## config.mk

```make
export PLATFORM = ihp-sg13g2
export DESIGN_NAME = aria_seq_ctrl
export DESIGN_NICKNAME = d
export VERILOG_FILES = /design/src/rtl/aria_seq_ctrl.sv
export SDC_FILE = /design/constraint.sdc
export NUM_CORES = 1
export LEC_CHECK = 0
export BUFFER_PORTS_ARGS = -buffer_cell sg13g2_buf_2
export CAP_MARGIN = 40
export CORE_MARGIN = 17
export CORE_UTILIZATION = 55
export DETAILED_ROUTE_END_ITERATION = 8
export PLACE_DENSITY = 0.76
export SYNTH_ARGS = -nofsm -noshare
export SYNTH_HDL_FRONTEND = slang
export SYNTH_SLANG_ARGS = --single-unit
```

## constraint.sdc

```tcl
create_clock -name clk -period 2.2 [get_ports clk]
set_input_delay 0.11 -clock clk [delete_from_list [all_inputs] [get_ports clk]]
set_output_delay 0.11 -clock clk [all_outputs]
set_load 0.005 [all_outputs]
```

## src/rtl/aria_seq_ctrl.sv

```systemverilog
// -----------------------------------------------------------------------------
// aria_seq_ctrl
//
// Top-level sequencer for the ARIA 1.1 core. After a key_valid pulse it walks
// through W0..W3 generation and writes every round key into the round-key file.
// After that it runs one 128-bit block per accepted blk_valid through the round
// datapath, in either the encrypt or the decrypt direction.
//
// Ports
//   clk, rst_n   : rising-edge clock, asynchronous active-low reset
//   aria_mode    : key length (00=128, 01=192, 10/11=256), sampled on key accept
//   key_valid    : start key setup
//   blk_valid    : start one block operation (only while keys are ready)
//   decrypt      : block direction, sampled on block accept
//   key_ready    : round keys valid
//   blk_ready    : blk_valid is accepted this cycle
//   busy         : key setup or block operation in progress
//   w_en, w_sel  : W-register load strobe and word index
//   rk_wr_en     : round-key file write strobe
//   rk_rd_en     : round-key file read strobe
//   rk_addr      : round-key file address (holds when no strobe is active)
//   round_en     : round datapath enable
//   round_odd    : 1 = FO round, 0 = FE round
//   round_last   : final FE round (key addition, no diffusion)
//   final_add    : closing round-key addition
//   out_valid    : one-cycle pulse, datapath output holds the result
// -----------------------------------------------------------------------------
module aria_seq_ctrl (
    input  logic       clk,
    input  logic       rst_n,
    input  logic [1:0] aria_mode,
    input  logic       key_valid,
    input  logic       blk_valid,
    input  logic       decrypt,
    output logic       key_ready,
    output logic       blk_ready,
    output logic       busy,
    output logic       w_en,
    output logic [1:0] w_sel,
    output logic       rk_wr_en,
    output logic       rk_rd_en,
    output logic [4:0] rk_addr,
    output logic       round_en,
    output logic       round_odd,
    output logic       round_last,
    output logic       final_add,
    output logic       out_valid
);

    typedef enum logic [2:0] {
        S_IDLE    = 3'd0,
        S_W_GEN   = 3'd1,
        S_RK_GEN  = 3'd2,
        S_KEY_RDY = 3'd3,
        S_ROUND   = 3'd4,
        S_FINAL   = 3'd5,
        S_DONE    = 3'd6
    } state_e;

    // Number of round keys for a mode; 2'b11 is handled as ARIA-256.
    function automatic logic [4:0] n_rk_of(input logic [1:0] mode);
        case (mode)
            2'b00:   n_rk_of = 5'd13;
            2'b01:   n_rk_of = 5'd15;
            default: n_rk_of = 5'd17;
        endcase
    endfunction

    // ------------------------------------------------------------------
    // State and control registers
    // ------------------------------------------------------------------
    state_e     state_q, state_d;
    logic [3:0] r_q, r_d;        // round counter, 0..N_r-1
    logic [4:0] idx_q, idx_d;    // W word index / round-key write index
    logic [1:0] mode_q, mode_d;
    logic       dec_q, dec_d;

    // Registered outputs
    logic       key_ready_q, key_ready_d;
    logic       blk_ready_q, blk_ready_d;
    logic       busy_q, busy_d;
    logic       w_en_q, w_en_d;
    logic [1:0] w_sel_q, w_sel_d;
    logic       rk_wr_en_q, rk_wr_en_d;
    logic       rk_rd_en_q, rk_rd_en_d;
    logic [4:0] rk_addr_q, rk_addr_d;
    logic       round_en_q, round_en_d;
    logic       round_odd_q, round_odd_d;
    logic       round_last_q, round_last_d;
    logic       final_add_q, final_add_d;
    logic       out_valid_q, out_valid_d;

    logic [4:0] n_rk_cur;   // round keys for the mode in force now
    logic [4:0] n_rk_nxt;   // round keys for the mode in force next cycle

    assign n_rk_cur = n_rk_of(mode_q);
    assign n_rk_nxt = n_rk_of(mode_d);

    // ------------------------------------------------------------------
    // Next-state logic
    // ------------------------------------------------------------------
    // NOTE: every variable gets a default before the case so that no path
    // leaves one unassigned, which would otherwise infer a latch.
    always_comb begin
        state_d = state_q;
        r_d     = r_q;
        idx_d   = idx_q;
        mode_d  = mode_q;
        dec_d   = dec_q;

        unique case (state_q)
            S_IDLE: begin
                if (key_valid) begin
                    state_d = S_W_GEN;
                    idx_d   = 5'd0;
                    mode_d  = aria_mode;
                end
            end

            S_W_GEN: begin
                if (idx_q == 5'd3) begin
                    state_d = S_RK_GEN;
                    idx_d   = 5'd0;
                end else begin
                    idx_d = idx_q + 5'd1;
                end
            end

            S_RK_GEN: begin
                if (idx_q == n_rk_cur - 5'd1) begin
                    state_d = S_KEY_RDY;
                    idx_d   = 5'd0;
                end else begin
                    idx_d = idx_q + 5'd1;
                end
            end

            S_KEY_RDY: begin
                // A new key always wins over a block request in the same cycle.
                if (key_valid) begin
                    state_d = S_W_GEN;
                    idx_d   = 5'd0;
                    mode_d  = aria_mode;
                end else if (blk_valid) begin
                    state_d = S_ROUND;
                    dec_d   = decrypt;
                    r_d     = 4'd0;
                end
            end

            S_ROUND: begin
                // Last round is r = N_r-1 = N_rk-2; compared at 5 bits so that
                // the ARIA-256 limit of 15 never needs a wrapping counter.
                if ({1'b0, r_q} == n_rk_cur - 5'd2) begin
                    state_d = S_FINAL;
                end else begin
                    r_d = r_q + 4'd1;
                end
            end

            S_FINAL: state_d = S_DONE;

            S_DONE:  state_d = S_KEY_RDY;

            default: state_d = S_IDLE;
        endcase
    end

    // ------------------------------------------------------------------
    // Output decode from the next state, so every output is a flop
    // that reflects the state the machine is about to be in.
    // ------------------------------------------------------------------
    always_comb begin
        key_ready_d  = 1'b0;
        blk_ready_d  = 1'b0;
        busy_d       = 1'b0;
        w_en_d       = 1'b0;
        w_sel_d      = 2'd0;
        rk_wr_en_d   = 1'b0;
        rk_rd_en_d   = 1'b0;
        rk_addr_d    = rk_addr_q;
        round_en_d   = 1'b0;
        round_odd_d  = 1'b0;
        round_last_d = 1'b0;
        final_add_d  = 1'b0;
        out_valid_d  = 1'b0;

        unique case (state_d)
            S_IDLE: ;

            S_W_GEN: begin
                busy_d  = 1'b1;
                w_en_d  = 1'b1;
                w_sel_d = idx_d[1:0];
            end

            S_RK_GEN: begin
                busy_d     = 1'b1;
                rk_wr_en_d = 1'b1;
                rk_addr_d  = idx_d;
            end

            S_KEY_RDY: begin
                key_ready_d = 1'b1;
                blk_ready_d = 1'b1;
            end

            S_ROUND: begin
                key_ready_d  = 1'b1;
                busy_d       = 1'b1;
                round_en_d   = 1'b1;
                rk_rd_en_d   = 1'b1;
                // Decryption consumes the round keys in reverse order.
                rk_addr_d    = dec_d ? (n_rk_nxt - 5'd1 - {1'b0, r_d}) : {1'b0, r_d};
                round_odd_d  = ~r_d[0];
                round_last_d = ({1'b0, r_d} == n_rk_nxt - 5'd2);
            end

            S_FINAL: begin
                key_ready_d = 1'b1;
                busy_d      = 1'b1;
                final_add_d = 1'b1;
                rk_rd_en_d  = 1'b1;
                rk_addr_d   = dec_d ? 5'd0 : (n_rk_nxt - 5'd1);
            end

            S_DONE: begin
                key_ready_d = 1'b1;
                busy_d      = 1'b1;
                out_valid_d = 1'b1;
            end

            default: ;
        endcase
    end

    // ------------------------------------------------------------------
    // Registers
    // ------------------------------------------------------------------
    // NOTE: sequential state uses non-blocking assignments so every flop
    // samples the pre-edge values regardless of statement order.
    always_ff @(posedge clk or negedge rst_n) begin
        if (!rst_n) begin
            state_q      <= S_IDLE;
            r_q          <= 4'd0;
            idx_q        <= 5'd0;
            mode_q       <= 2'b00;
            dec_q        <= 1'b0;
            key_ready_q  <= 1'b0;
            blk_ready_q  <= 1'b0;
            busy_q       <= 1'b0;
            w_en_q       <= 1'b0;
            w_sel_q      <= 2'd0;
            rk_wr_en_q   <= 1'b0;
            rk_rd_en_q   <= 1'b0;
            rk_addr_q    <= 5'd0;
            round_en_q   <= 1'b0;
            round_odd_q  <= 1'b0;
            round_last_q <= 1'b0;
            final_add_q  <= 1'b0;
            out_valid_q  <= 1'b0;
        end else begin
            state_q      <= state_d;
            r_q          <= r_d;
            idx_q        <= idx_d;
            mode_q       <= mode_d;
            dec_q        <= dec_d;
            key_ready_q  <= key_ready_d;
            blk_ready_q  <= blk_ready_d;
            busy_q       <= busy_d;
            w_en_q       <= w_en_d;
            w_sel_q      <= w_sel_d;
            rk_wr_en_q   <= rk_wr_en_d;
            rk_rd_en_q   <= rk_rd_en_d;
            rk_addr_q    <= rk_addr_d;
            round_en_q   <= round_en_d;
            round_odd_q  <= round_odd_d;
            round_last_q <= round_last_d;
            final_add_q  <= final_add_d;
            out_valid_q  <= out_valid_d;
        end
    end

    assign key_ready  = key_ready_q;
    // blk_ready promises acceptance in this very cycle, so a concurrent
    // key_valid (which takes priority) has to mask the registered flag.
    assign blk_ready  = blk_ready_q & ~key_valid;
    assign busy       = busy_q;
    assign w_en       = w_en_q;
    assign w_sel      = w_sel_q;
    assign rk_wr_en   = rk_wr_en_q;
    assign rk_rd_en   = rk_rd_en_q;
    assign rk_addr    = rk_addr_q;
    assign round_en   = round_en_q;
    assign round_odd  = round_odd_q;
    assign round_last = round_last_q;
    assign final_add  = final_add_q;
    assign out_valid  = out_valid_q;

endmodule

```

### Word level (Yosys, flattened, before mapping)

Index checks and enable logic that the tools add are counted.

* register bits after elaboration: 33
* input port bits: 7
* output and inout bits: 18
* logic and storage cells: 91

* add/sub/neg operators: 7
* eq/ne operators: 18
* muxes and demuxes: 37
* bitwise gates (word level): 3
* reductions and logical operators: 8

Operators with widths (number)
* $pmux 5 s3: 2
* $mux 5: 5
* $pmux 3 s7: 1
* $pmux 5 s2: 2
* $eq 3x3->1 const B: 6
* $mux 3: 6
* $mux 1: 14
* $eq 3x2->1 const B: 4
* $mux 4: 3
* $eq 4x5->1: 2
* $sub 5x1->5 const B: 2
* $sub 5x2->5 const B: 2
* $pmux 4 s2: 1
* $eq 3x1->1 const B: 2
* $mux 2: 3
* $add 5x1->5 const B: 1
* $eq 5x2->1 const B: 1
* $eq 5x5->1: 1
* $reduce_or 5->1: 1
* $sub 5x4->5: 1
* $add 4x1->4 const B: 1
* $eq 2x1->1 const B: 2
* $logic_not 2->1: 2
* $reduce_or 2->1: 2
* other kinds (5): 6

### Longest topological paths before layout

Gate-level depths: netlist (run 1).

* depth in word-level cells: 9
* mapped depth: 10
* gate-level depth less buffers: 8

### Least setup slack after synthesis (run 1)

OpenSTA, ideal clock, no wires.

* path kind: reg-to-reg
* start: register state_q[0]
* end: register rk_addr_q[4], in the netlist rk_addr[4]
* library setup time: 0.129 ns
* arrival: 1.322 ns
* required time: 2.071 ns
* slack: 0.749 ns
* stages on the path, launching flop included: 11
* path buffers: 2
* clock period less this slack: 1.451 ns
* cell sequence: dfrbpq_1 > buf_4 > xor2_1 > nor3_1 > mux2_1 > buf_1 > a21oi_1 > nand3b_1 > mux2_1 > nand3b_1 > a22oi_1

* longest elaborated chain between the ends: 9
* elaborated cells on any way between the ends: 31
* those cells by class: add/sub (2); eq/ne (10); mux (15); reduce/logical (4)

Ends and longest elaborated chain
* from (decl): RTL line 72 `state_e state_q, state_d;`
* from (signal assigned): RTL line 263 `state_q <= state_d;`
* $eq 3x2->1 or $logic_not 3->1 (tied branches): RTL line 111 `unique case (state_q)`
* $reduce_or 2->1 (no line) (*)
* $mux 2 (*)
* named net mode_d[1]: RTL line 75 `logic [1:0] mode_q, mode_d;`
* $eq 2x1->1 or $logic_not 2->1 (tied branches): RTL line 62 `case (mode)`
* $pmux 5 s2 (*): RTL line 62
* $sub 5x1->5 (*): RTL line 214, 224
* $sub 5x4->5: RTL line 214 `rk_addr_d = dec_d ? (n_rk_nxt - 5'd1 - {1'b0, r_d}) : {1'b0, r_d};`
* $mux 5: RTL line 214
* $pmux 5 s3 (*): RTL line 188 `unique case (state_d)`
* to (signal assigned): RTL line 275 `rk_addr_q <= rk_addr_d;`
* to (decl): RTL line 86 `logic [4:0] rk_addr_q, rk_addr_d;`

The timed path passes the listed nets; every way through them passes the cells marked *.
A chain may end at the register's enable or synchronous reset.

### Final worst setup path (run 1)

* start: register state_q[0]
* end: register rk_addr_q[4], in the netlist rk_addr[4]

* longest elaborated chain between the ends: 9
* elaborated cells on any way between the ends: 31
* those cells by class: add/sub (2); eq/ne (10); mux (15); reduce/logical (4)

Ends and longest elaborated chain (RTL line)
* $eq 3x2->1 or $logic_not 3->1 (tied branches): 111
* $reduce_or 2->1 (no line)
* $mux 2
* $eq 2x1->1 or $logic_not 2->1 (tied branches): 62
* $pmux 5 s2: 62
* $sub 5x1->5: 214, 224
* $sub 5x4->5: 214
* $mux 5: 214
* $pmux 5 s3: 188

Several ways; a longest one is shown, not always the timed one.

==> impl_metrics.py, run 1 <==
metrics = {
    "status": {
        "status": "finished, final reports clean",
    },
    "clocking": {
        "clockBufferDepth": 2,
        "cts_setup_buffers": 0,
        "cts_tree": "done",
        "cts.reportedPaths.clkPinSlew_ns": 0.04,
        "cts_sinks": 33,
        "ctsHoldBuffers": 0,
        "numCtsBuffers": 9,
        "clock_latency_ns": 0.22,
        "htree_levels": 3,
        "cts_root_buffer": "buf_4",
        "cts_resized": 0,
    },
    "route": {
        "drt_first_pass_iters": 4,
        "vias": 1631,
        "dr_wl_metal4_um": 253,
        "drc": 0,
        "viasPerCell": 6.30,
        "wl_metal3_um": 2680,
        "wl_per_cell_um": 23.4,
        "drt_iter0_markers": 90,
        "ant_nets": 0,
        "top_layer": "Metal4",
        "metal2_length_um": 3120,
        "wirelength_um": 6060,
    },
    "timing": {
        "drv_fanout": 0,
        "fmax_mhz": 545,
        "setup_violations": 0,
        "slew_viol_final": 0,
        "worst_pin_slew_ns": 0.370,
        "fin_crit_sh": 0.834,
        "fin_skew_ns": 0.00585,
        "maxSlewHeadroom": 0.852,
        "hold_viol": 0,
        "totalNegativeSetupSlack_ns": 0,
        "rsz0062_at_grt": "no",
        "min_period_ns": 1.83,
        "whs_ns": 0.104,
    },
    "critical_path": {
        "arrival_ns": 1.93,
        "reg2reg_to": "rk_addr[4]",
        "r2r_start": "state_q[0]",
        "crit_family": "simple AND/OR/NAND/NOR gates",
        "crit_slowest_cell": "nor4_2",
        "rr_worst_depth": 8,
        "worst-path-buf-inv": 1,
        "r2r_slack_ns": 0.37,
        "critPathMaxFanout": 8,
        "cp_common_cell": "nand3b_1",
        "crit_chain": "inv_1, nor4_2, or2_1, nand3_1, nand3b_1, mux2_1, nand3b_1, a22oi_1",
        "critPathMaxStageDelay_ns": 0.35,
        "cp.required_ns": 2.29,
        "end_kind": "flop",
        "start_kind": "flop",
        "critical_path_class": "flop to flop",
    },
    "synth": {
        "synthesis.nets": 222,
        "yosys_warnings": 1,
        "syn_area_um2": 3390,
        "syn_inst": 215,
        "avgSynthCellArea_um2": 15.8,
        "synth_ff_type": "dfrbpq_1",
        "synth-seq-cells": 33,
        "ys_seq_area_frac": 0.477,
        "synthDistinctLibCells": 32,
    },
    "power_and_ir_drop": {
        "powerDensity_nw_per_um2": 666,
        "p_leak_uw": 0.147,
        "peakVddDrop_mv": 5.02,
    },
    "placed_design": {
        "place_congestion": 0.465,
        "dp_hpwl_um": 4640,
        "io_buffers": 24,
    },
    "floorplan": {
        "rows": 20,
        "core-area_um2": 5910,
        "start_util": 0.574,
        "io_pins": 25,
        "die_w_um": 113,
        "die_area_um2": 12700,
        "n_tap_cell": 0,
        "die_h_um": 113,
    },
    "layout": {
        "area_growth_pct": 11.1,
        "antenna-diode-count": 0,
        "drive_gt1_frac": 0.154,
        "nets": 261,
        "fillers": 329,
    },
    "global_routing": {
        "antenna_found_initial": 0,
        "grt_max_degree": 9,
        "grt_pass1_wl_um": 10000,
        "grt_pass1_vias": 1673,
        "overflow": 0,
        "grt_usage": 0.0728,
    },
    "job": {
        "cap_violations": 0,
    },
    "worst_hold_path": {
        "min_path_type": "input port to asynchronous set/reset pin",
    },
}
## power by group
part           switching (uW)  internal, uW  total [uW]
Combinational             518           419         937
Clock                     150           159         309
Sequential                129          1130        1260
Total                     797          1710        2510
## area by class of cell
cell class,instances,area (um2),area share
flip-flops and latches,33,1620,0.429
multi-input cells,157,1580,0.420
repair buffers,34,290,0.0770
clock buffers,9,131,0.0347
inverters,19,109,0.0289
clock inverters,7,38.1,0.0101
## worst max-delay path by stage
stage | cells past startpoint | from | to | slack [ns]
floorplan | 10 | state_q[0] | rk_addr[4] | 0.75
global placement | 8 | state_q[0] | rk_addr[4] | 0.51
detailed placement | 8 | state_q[0] | rk_addr[4] | 0.40
CTS | 8 | state_q[0] | rk_addr[4] | 0.39
global route | 8 | state_q[0] | rk_addr[4] | 0.26
finish | 8 | state_q[0] | rk_addr[4] | 0.37
## cell usage after synthesis, types with 2 or more instances
master	instances	area share
a21o_1	6	0.022
a21oi_1	12	0.032
a221oi_1	5	0.021
a22oi_1	7	0.022
and2_1	9	0.024
and3_1	2	0.0075
buf_4	3	0.013
dfrbpq_1	33	0.48
inv_1	18	0.029
mux2_1	6	0.032
nand2_1	16	0.034
nand2b_1	8	0.021
nand3_1	8	0.021
nand3b_1	6	0.022
nand4_1	2	0.0064
nor2_1	16	0.034
nor2_2	3	0.0096
nor2b_1	6	0.016
nor3_1	10	0.027
o21ai_1	21	0.056
or2_1	2	0.0053
or3_1	2	0.0075
xnor2_1	4	0.017
xor2_1	2	0.0086
## layer usage
| metal | vias to the layer above | global-route usage |
|---|---|---|
| Metal5 | - | 0 |
| Metal4 | 0 | 0.000381 |
| Metal3 | 50 | 0.112 |
| Metal2 | 729 | 0.188 |
| Metal1 | 852 | - |
## cells by family (layout without fill, tap and decap cells)
| family | after synthesis | count (layout) | synth area share |
|---|---|---|---|
| compound gates | 51 | 51 | 0.154 |
| xor+xnor | 6 | 6 | 0.0257 |
| buf+inv | 25 | 69 | 0.0567 |
| mux | 6 | 6 | 0.0321 |
| flops | 33 | 33 | 0.477 |
| simple gates | 94 | 94 | 0.255 |
## registers in the layout, indices dropped and copies added, names as in the netlist, 2 cells and up
register	cells
w_sel	2
mode_q	2
idx_q	5
r_q	4
rk_addr	5
state_q	3
## cell usage in the layout (no fill, tap or decap), types with 2 or more instances in the layout
cell type and instances:
nor3_1 10, nand3b_1 6, buf_4 9, and3_1 2
nand2_1 16, nor2_1 16, inv_1 25, dfrbpq_1 33
and2_1 9, xnor2_1 4, or3_1 2, nand4_1 2
nand3_1 8, buf_1 10, nor2b_1 6, nor2_2 3
a22oi_1 7, or2_1 2, xor2_1 2, buf_2 24
nand2b_1 8, a21o_1 6, a21oi_1 12, a221oi_1 5
mux2_1 6, o21ai_1 21
## through the flow
stage,worst slack [ns],utilization,instance area [um2],total power (uW),std cells
2_1_floorplan,0.749,-,3390,1950,215
3_3_place_gp,0.511,0.609,3600,2190,243
3_5_place_dp,0.399,0.609,3600,2200,243
4_1_cts,0.393,0.637,3770,2510,259
5_1_grt,0.264,0.637,3770,2670,259
6_report,0.366,0.637,3770,2510,259
Note: power is estimated with default switching activity, not from simulation.
==> run 2, diff against run 1 <==
- CORE_UTILIZATION: 55 -> 52
- PLACE_DENSITY: 0.76 -> 0.75
- clock period: 2.2 -> 1.6 ns (I/O delays scaled with it)
==> impl_metrics.py, run 2 (synthesis results as in run 1) <==
metrics = {
    "status": {
        "status": "finished, final reports clean",
    },
    "timing": {
        "worst_pin_slew_ns": 0.241,
        "maxSlewHeadroom": 0.904,
        "drv_fanout": 0,
        "fin_skew_ns": 0.00412,
        "fin_crit_sh": 0.952,
        "fmax_mhz": 657,
        "hold_viol": 0,
        "totalNegativeSetupSlack_ns": 0,
        "slew_viol_final": 0,
        "min_period_ns": 1.52,
        "setup_violations": 0,
    },
    "layout": {
        "area_growth_pct": 21.8,
        "ff_latch_area_um2": 1620,
        "final_common_cell": "buf_1",
        "fillers": 324,
        "antenna-diode-count": 0,
        "nets": 302,
        "fin_util": 0.682,
        "layout_common_cells": "buf_1 (47), dfrbpq_1 (29), inv_1 (25), buf_2 (25), o21ai_1 (21)",
        "multi_input_area_um2": 1610,
        "drive_gt1_frac": 0.173,
    },
    "floorplan": {
        "die_area_um2": 13200,
        "rows": 20,
        "n_tap_cell": 0,
        "die_h_um": 115,
        "core-area_um2": 6060,
        "io_pins": 25,
        "die_w_um": 115,
        "start_util": 0.560,
    },
    "clocking": {
        "numCtsBuffers": 9,
        "cts_sinks": 33,
        "htree_levels": 3,
        "clockBufferDepth": 2,
        "cts_tree": "done",
        "cts.reportedPaths.clkPinSlew_ns": 0.04,
        "ctsHoldBuffers": 0,
        "clock_latency_ns": 0.23,
        "cts_root_buffer": "buf_4",
    },
    "global_routing": {
        "grt_pass1_vias": 1718,
        "antenna_found_initial": 0,
        "overflow": 0,
        "grt_usage": 0.0740,
        "grt_max_degree": 9,
        "grt_pass1_wl_um": 10500,
    },
    "placed_design": {
        "dp_hpwl_um": 5000,
        "io_buffers": 24,
        "place_congestion": 0.472,
    },
    "worst_hold_path": {
        "min_path_type": "input port to asynchronous set/reset pin",
    },
    "route": {
        "vias": 1809,
        "drt_first_pass_iters": 4,
        "wl_per_cell_um": 22.2,
        "drc": 0,
        "drt_iter0_markers": 175,
        "wirelength_um": 6650,
        "ant_nets": 0,
        "viasPerCell": 6.03,
    },
    "power_and_ir_drop": {
        "p_clk_frac": 0.116,
        "powerDensity_nw_per_um2": 896,
        "p_seq_frac": 0.464,
        "p_int_uw": 2520,
        "p_comb_frac": 0.420,
        "p_leak_uw": 0.139,
        "peakVddDrop_mv": 8.70,
        "swShare": 0.320,
        "netSwitchingPower_uw": 1180,
    },
    "critical_path": {
        "critPathMaxStageDelay_ns": 0.20,
        "critical_path_class": "flop to flop",
        "critPathMaxFanout": 4,
        "start_kind": "flop",
        "crit_family": "compound AO/OA/AOI/OAI gates",
        "r2r_slack_ns": 0.08,
        "worst-path-buf-inv": 1,
        "crit_slowest_cell": "dfrbpq_1",
        "crit_chain": "nor2b_1, a221oi_1, buf_1, or3_1, and2_1, o21ai_1, nor2_2, a221oi_1, a21o_1",
        "rr_worst_depth": 9,
        "arrival_ns": 1.64,
        "end_kind": "flop",
        "cp_common_cell": "a221oi_1",
        "cp.depth": 9,
        "cp.required_ns": 1.71,
    },
    "job": {
        "cap_violations": 0,
    },
}
==> run 2: changes by cell type in the layout (fill, tap and decap cells not counted), moves of 2 or more <==
cell      previous run  this run
buf_1               10        47
buf_4                9        11
dfrbpq_1            33        29
dfrbpq_2             0         4
==> run 2: final cells by class <==
type | instances | area share
Sequential cell | 33 | 0.393
Clock inverter | 7 | 0.00922
Inverter | 19 | 0.0264
Clock buffer | 9 | 0.0316
Multi-Input combinational cell | 157 | 0.390
Timing Repair Buffer | 75 | 0.150
==> run 2: stage by stage <==
step	hold WS, ns	setup slack, ns	cells	instance area, um2	total power (uW)
2_1_floorplan	0.177	0.149	215	3390	2690
3_3_place_gp	0.293	0.0246	267	3780	3110
3_5_place_dp	0.294	0.00608	267	3780	3140
4_1_cts	0.0552	0.0233	283	3960	3580
5_1_grt	0.0450	-0.0223	300	4130	3950
6_report	0.0573	0.0773	300	4130	3700
==> run 2: power by group through the flow <==
stage                     Clock, uW  Sequential, uW  Combinational (uW)
after CTS                       438            1710                1430
after detailed placement          0            1720                1420
after global routing            474            1750                1730
after floorplan                   0            1690                1000
final                           428            1720                1550
after global placement            0            1710                1390
==> run 2: per-layer routing <==
layer | up-vias | wire, um | track usage
Metal5 | - | 0 | 0
Metal4 | 0 | 282 | 0.000368
Metal3 | 56 | 2780 | 0.109
Metal2 | 816 | 3590 | 0.197
Metal1 | 937 | - | -
==> run 2: worst paths after layout <==
path | from | to
min in group clk | key_valid | w_en
hold / removal | rst_n | round_last
setup reg to reg | mode_q[0] | rk_addr[3]
max in group asynchronous | rst_n | key_ready
setup / recovery | mode_q[0] | rk_addr[3]
hold reg to reg | rk_addr[4] | rk_addr[4]
==> run 2: timing repair <==
action                     CTS  global route
setup endpoints to repair    1             8
setup buffers                0            17
cloned                       0             0
pin swaps                    0            15
resized for setup            1             9
==> run 3, diff against run 2 <==
- SETUP_SLACK_MARGIN: not set -> 0.4
==> impl_metrics.py, run 3 (synthesis results as in run 1) <==
metrics = {
    "timing": {
        "worst_pin_slew_ns": 0.282,
        "fin_crit_sh": 0.910,
        "setup_violations": 0,
        "min_period_ns": 1.46,
        "rsz0062_at_grt": "yes",
        "slew_viol_final": 0,
        "maxSlewHeadroom": 0.888,
        "fmax_mhz": 687,
        "fin_skew_ns": 0.00425,
        "drv_fanout": 0,
        "hold_viol": 0,
        "totalNegativeSetupSlack_ns": 0,
    },
    "floorplan": {
        "die_w_um": 115,
        "die_area_um2": 13200,
        "start_util": 0.560,
        "die_h_um": 115,
        "rows": 20,
        "io_pins": 25,
        "n_tap_cell": 0,
        "core-area_um2": 6060,
    },
    "route": {
        "wirelength_um": 6670,
        "drc": 0,
        "ant_nets": 0,
        "wl_per_cell_um": 22.1,
        "drt_iter0_markers": 156,
        "vias": 1821,
        "drt_first_pass_iters": 4,
        "viasPerCell": 6.03,
    },
    "placed_design": {
        "placed_area_um2": 3720,
        "io_buffers": 24,
        "dp_hpwl_um": 4690,
        "place_congestion": 0.454,
    },
    "critical_path": {
        "start_kind": "flop",
        "arrival_ns": 1.56,
        "critical_path_class": "flop to flop",
        "cp.required_ns": 1.71,
        "end_kind": "flop",
        "critPathMaxFanout": 4,
    },
    "clocking": {
        "clockBufferDepth": 2,
        "cts_root_buffer": "buf_4",
        "cts.reportedPaths.clkPinSlew_ns": 0.04,
        "cts_tree": "done",
        "numCtsBuffers": 9,
        "clock_latency_ns": 0.22,
        "ctsHoldBuffers": 0,
        "cts_sinks": 33,
        "htree_levels": 3,
    },
    "power_and_ir_drop": {
        "p_leak_uw": 0.137,
        "peakVddDrop_mv": 5.86,
        "powerDensity_nw_per_um2": 883,
    },
    "layout": {
        "drive_gt1_frac": 0.258,
        "ff_latch_area_um2": 1640,
        "nets": 304,
        "fin_area_um2": 4210,
        "area_growth_pct": 24.2,
        "antenna-diode-count": 0,
        "multi_input_area_um2": 1660,
        "fillers": 306,
        "final_common_cell": "buf_1",
        "layout_common_cells": "buf_1 (42), buf_2 (33), inv_1 (24)",
    },
    "global_routing": {
        "grt_usage": 0.0726,
        "grt_pass1_vias": 1702,
        "antenna_found_initial": 0,
        "grt_max_degree": 9,
        "overflow": 0,
        "grt_pass1_wl_um": 10300,
    },
    "worst_hold_path": {
        "min_path_type": "input port to asynchronous set/reset pin",
    },
    "status": {
        "status": "finished, final reports clean",
    },
    "job": {
        "cap_violations": 0,
    },
}
[run 3: cell count changes in the layout (fill, tap and decap cells not counted), moves of 2 or more]
cell and change:
a21oi_1 -2, nor3_1 -3, nor3_2 +3, buf_1 -5, nor2_2 +3, nor2_1 -3
a21oi_2 +2, buf_2 +8, dfrbpq_1 -7, dfrbpq_2 +7
[run 3: critical path, stage by stage (launching register included)]
cell and delay, ns:
dfrbpq_2 0.20, nor2b_2 0.10, a221oi_1 0.22, o21ai_1 0.15, buf_1 0.10, buf_1 0.07
nand3b_1 0.12, o21ai_1 0.12, xnor2_1 0.14, a21o_1 0.12
[run 3: final timing paths]
kind	startpoint	end	slack, ns	cells after the start
setup / recovery	mode_q[0]	rk_addr[1]	0.14	9
hold / removal	rst_n	r_q[1]	0.1	1
min in group clk	key_valid	w_en	0.10	3
setup reg to reg	mode_q[0]	rk_addr[1]	0.14	9
max in group asynchronous	rst_n	w_sel[1]	1.05	3
hold reg to reg	state_q[2]	w_en	0.32	1
[run 3: layer usage]
metal	wire length, um	track usage	vias to the layer above
Metal5	0	0	-
Metal4	365	0.00295	0
Metal3	2720	0.104	67
Metal2	3580	0.195	812
Metal1	-	-	942
[run 3: layout make-up]
class | count | area share
Timing Repair Buffer | 77 | 0.150
Inverter | 19 | 0.0263
Multi-Input combinational cell | 157 | 0.395
Sequential cell | 33 | 0.388
Clock buffer | 9 | 0.0310
Clock inverter | 7 | 0.00904
[run 3: timing repair]
| action | in CTS | in global routing |
|---|---|---|
| endpoints found under the setup margin | 19 | 19 |
| setup buffers | 18 | 14 |
| pin swaps | 18 | 18 |
| gates resized for setup | 13 | 7 |
| endpoints found under the hold margin | 0 | 0 |
[run 3: through the flow]
stage | total power [uW] | util | cells | hold slack [ns] | worst slack, ns
global route | 3960 | 0.695 | 302 | 0.0876 | 0.0133
floorplan | 2780 | - | 215 | 0.177 | 0.243
finish | 3720 | 0.695 | 302 | 0.0964 | 0.144
global placement | 3100 | 0.615 | 254 | 0.294 | 0.0335
detailed placement | 3110 | 0.615 | 254 | 0.302 | 0.00669
CTS | 3640 | 0.671 | 288 | 0.0801 | 0.182
[run 3: where the power goes]
| part | internal (uW) | switching, uW |
|---|---|---|
| logic | 731 | 821 |
| registers | 1580 | 162 |
| clock network | 219 | 206 |
| total | 2530 | 1190 |
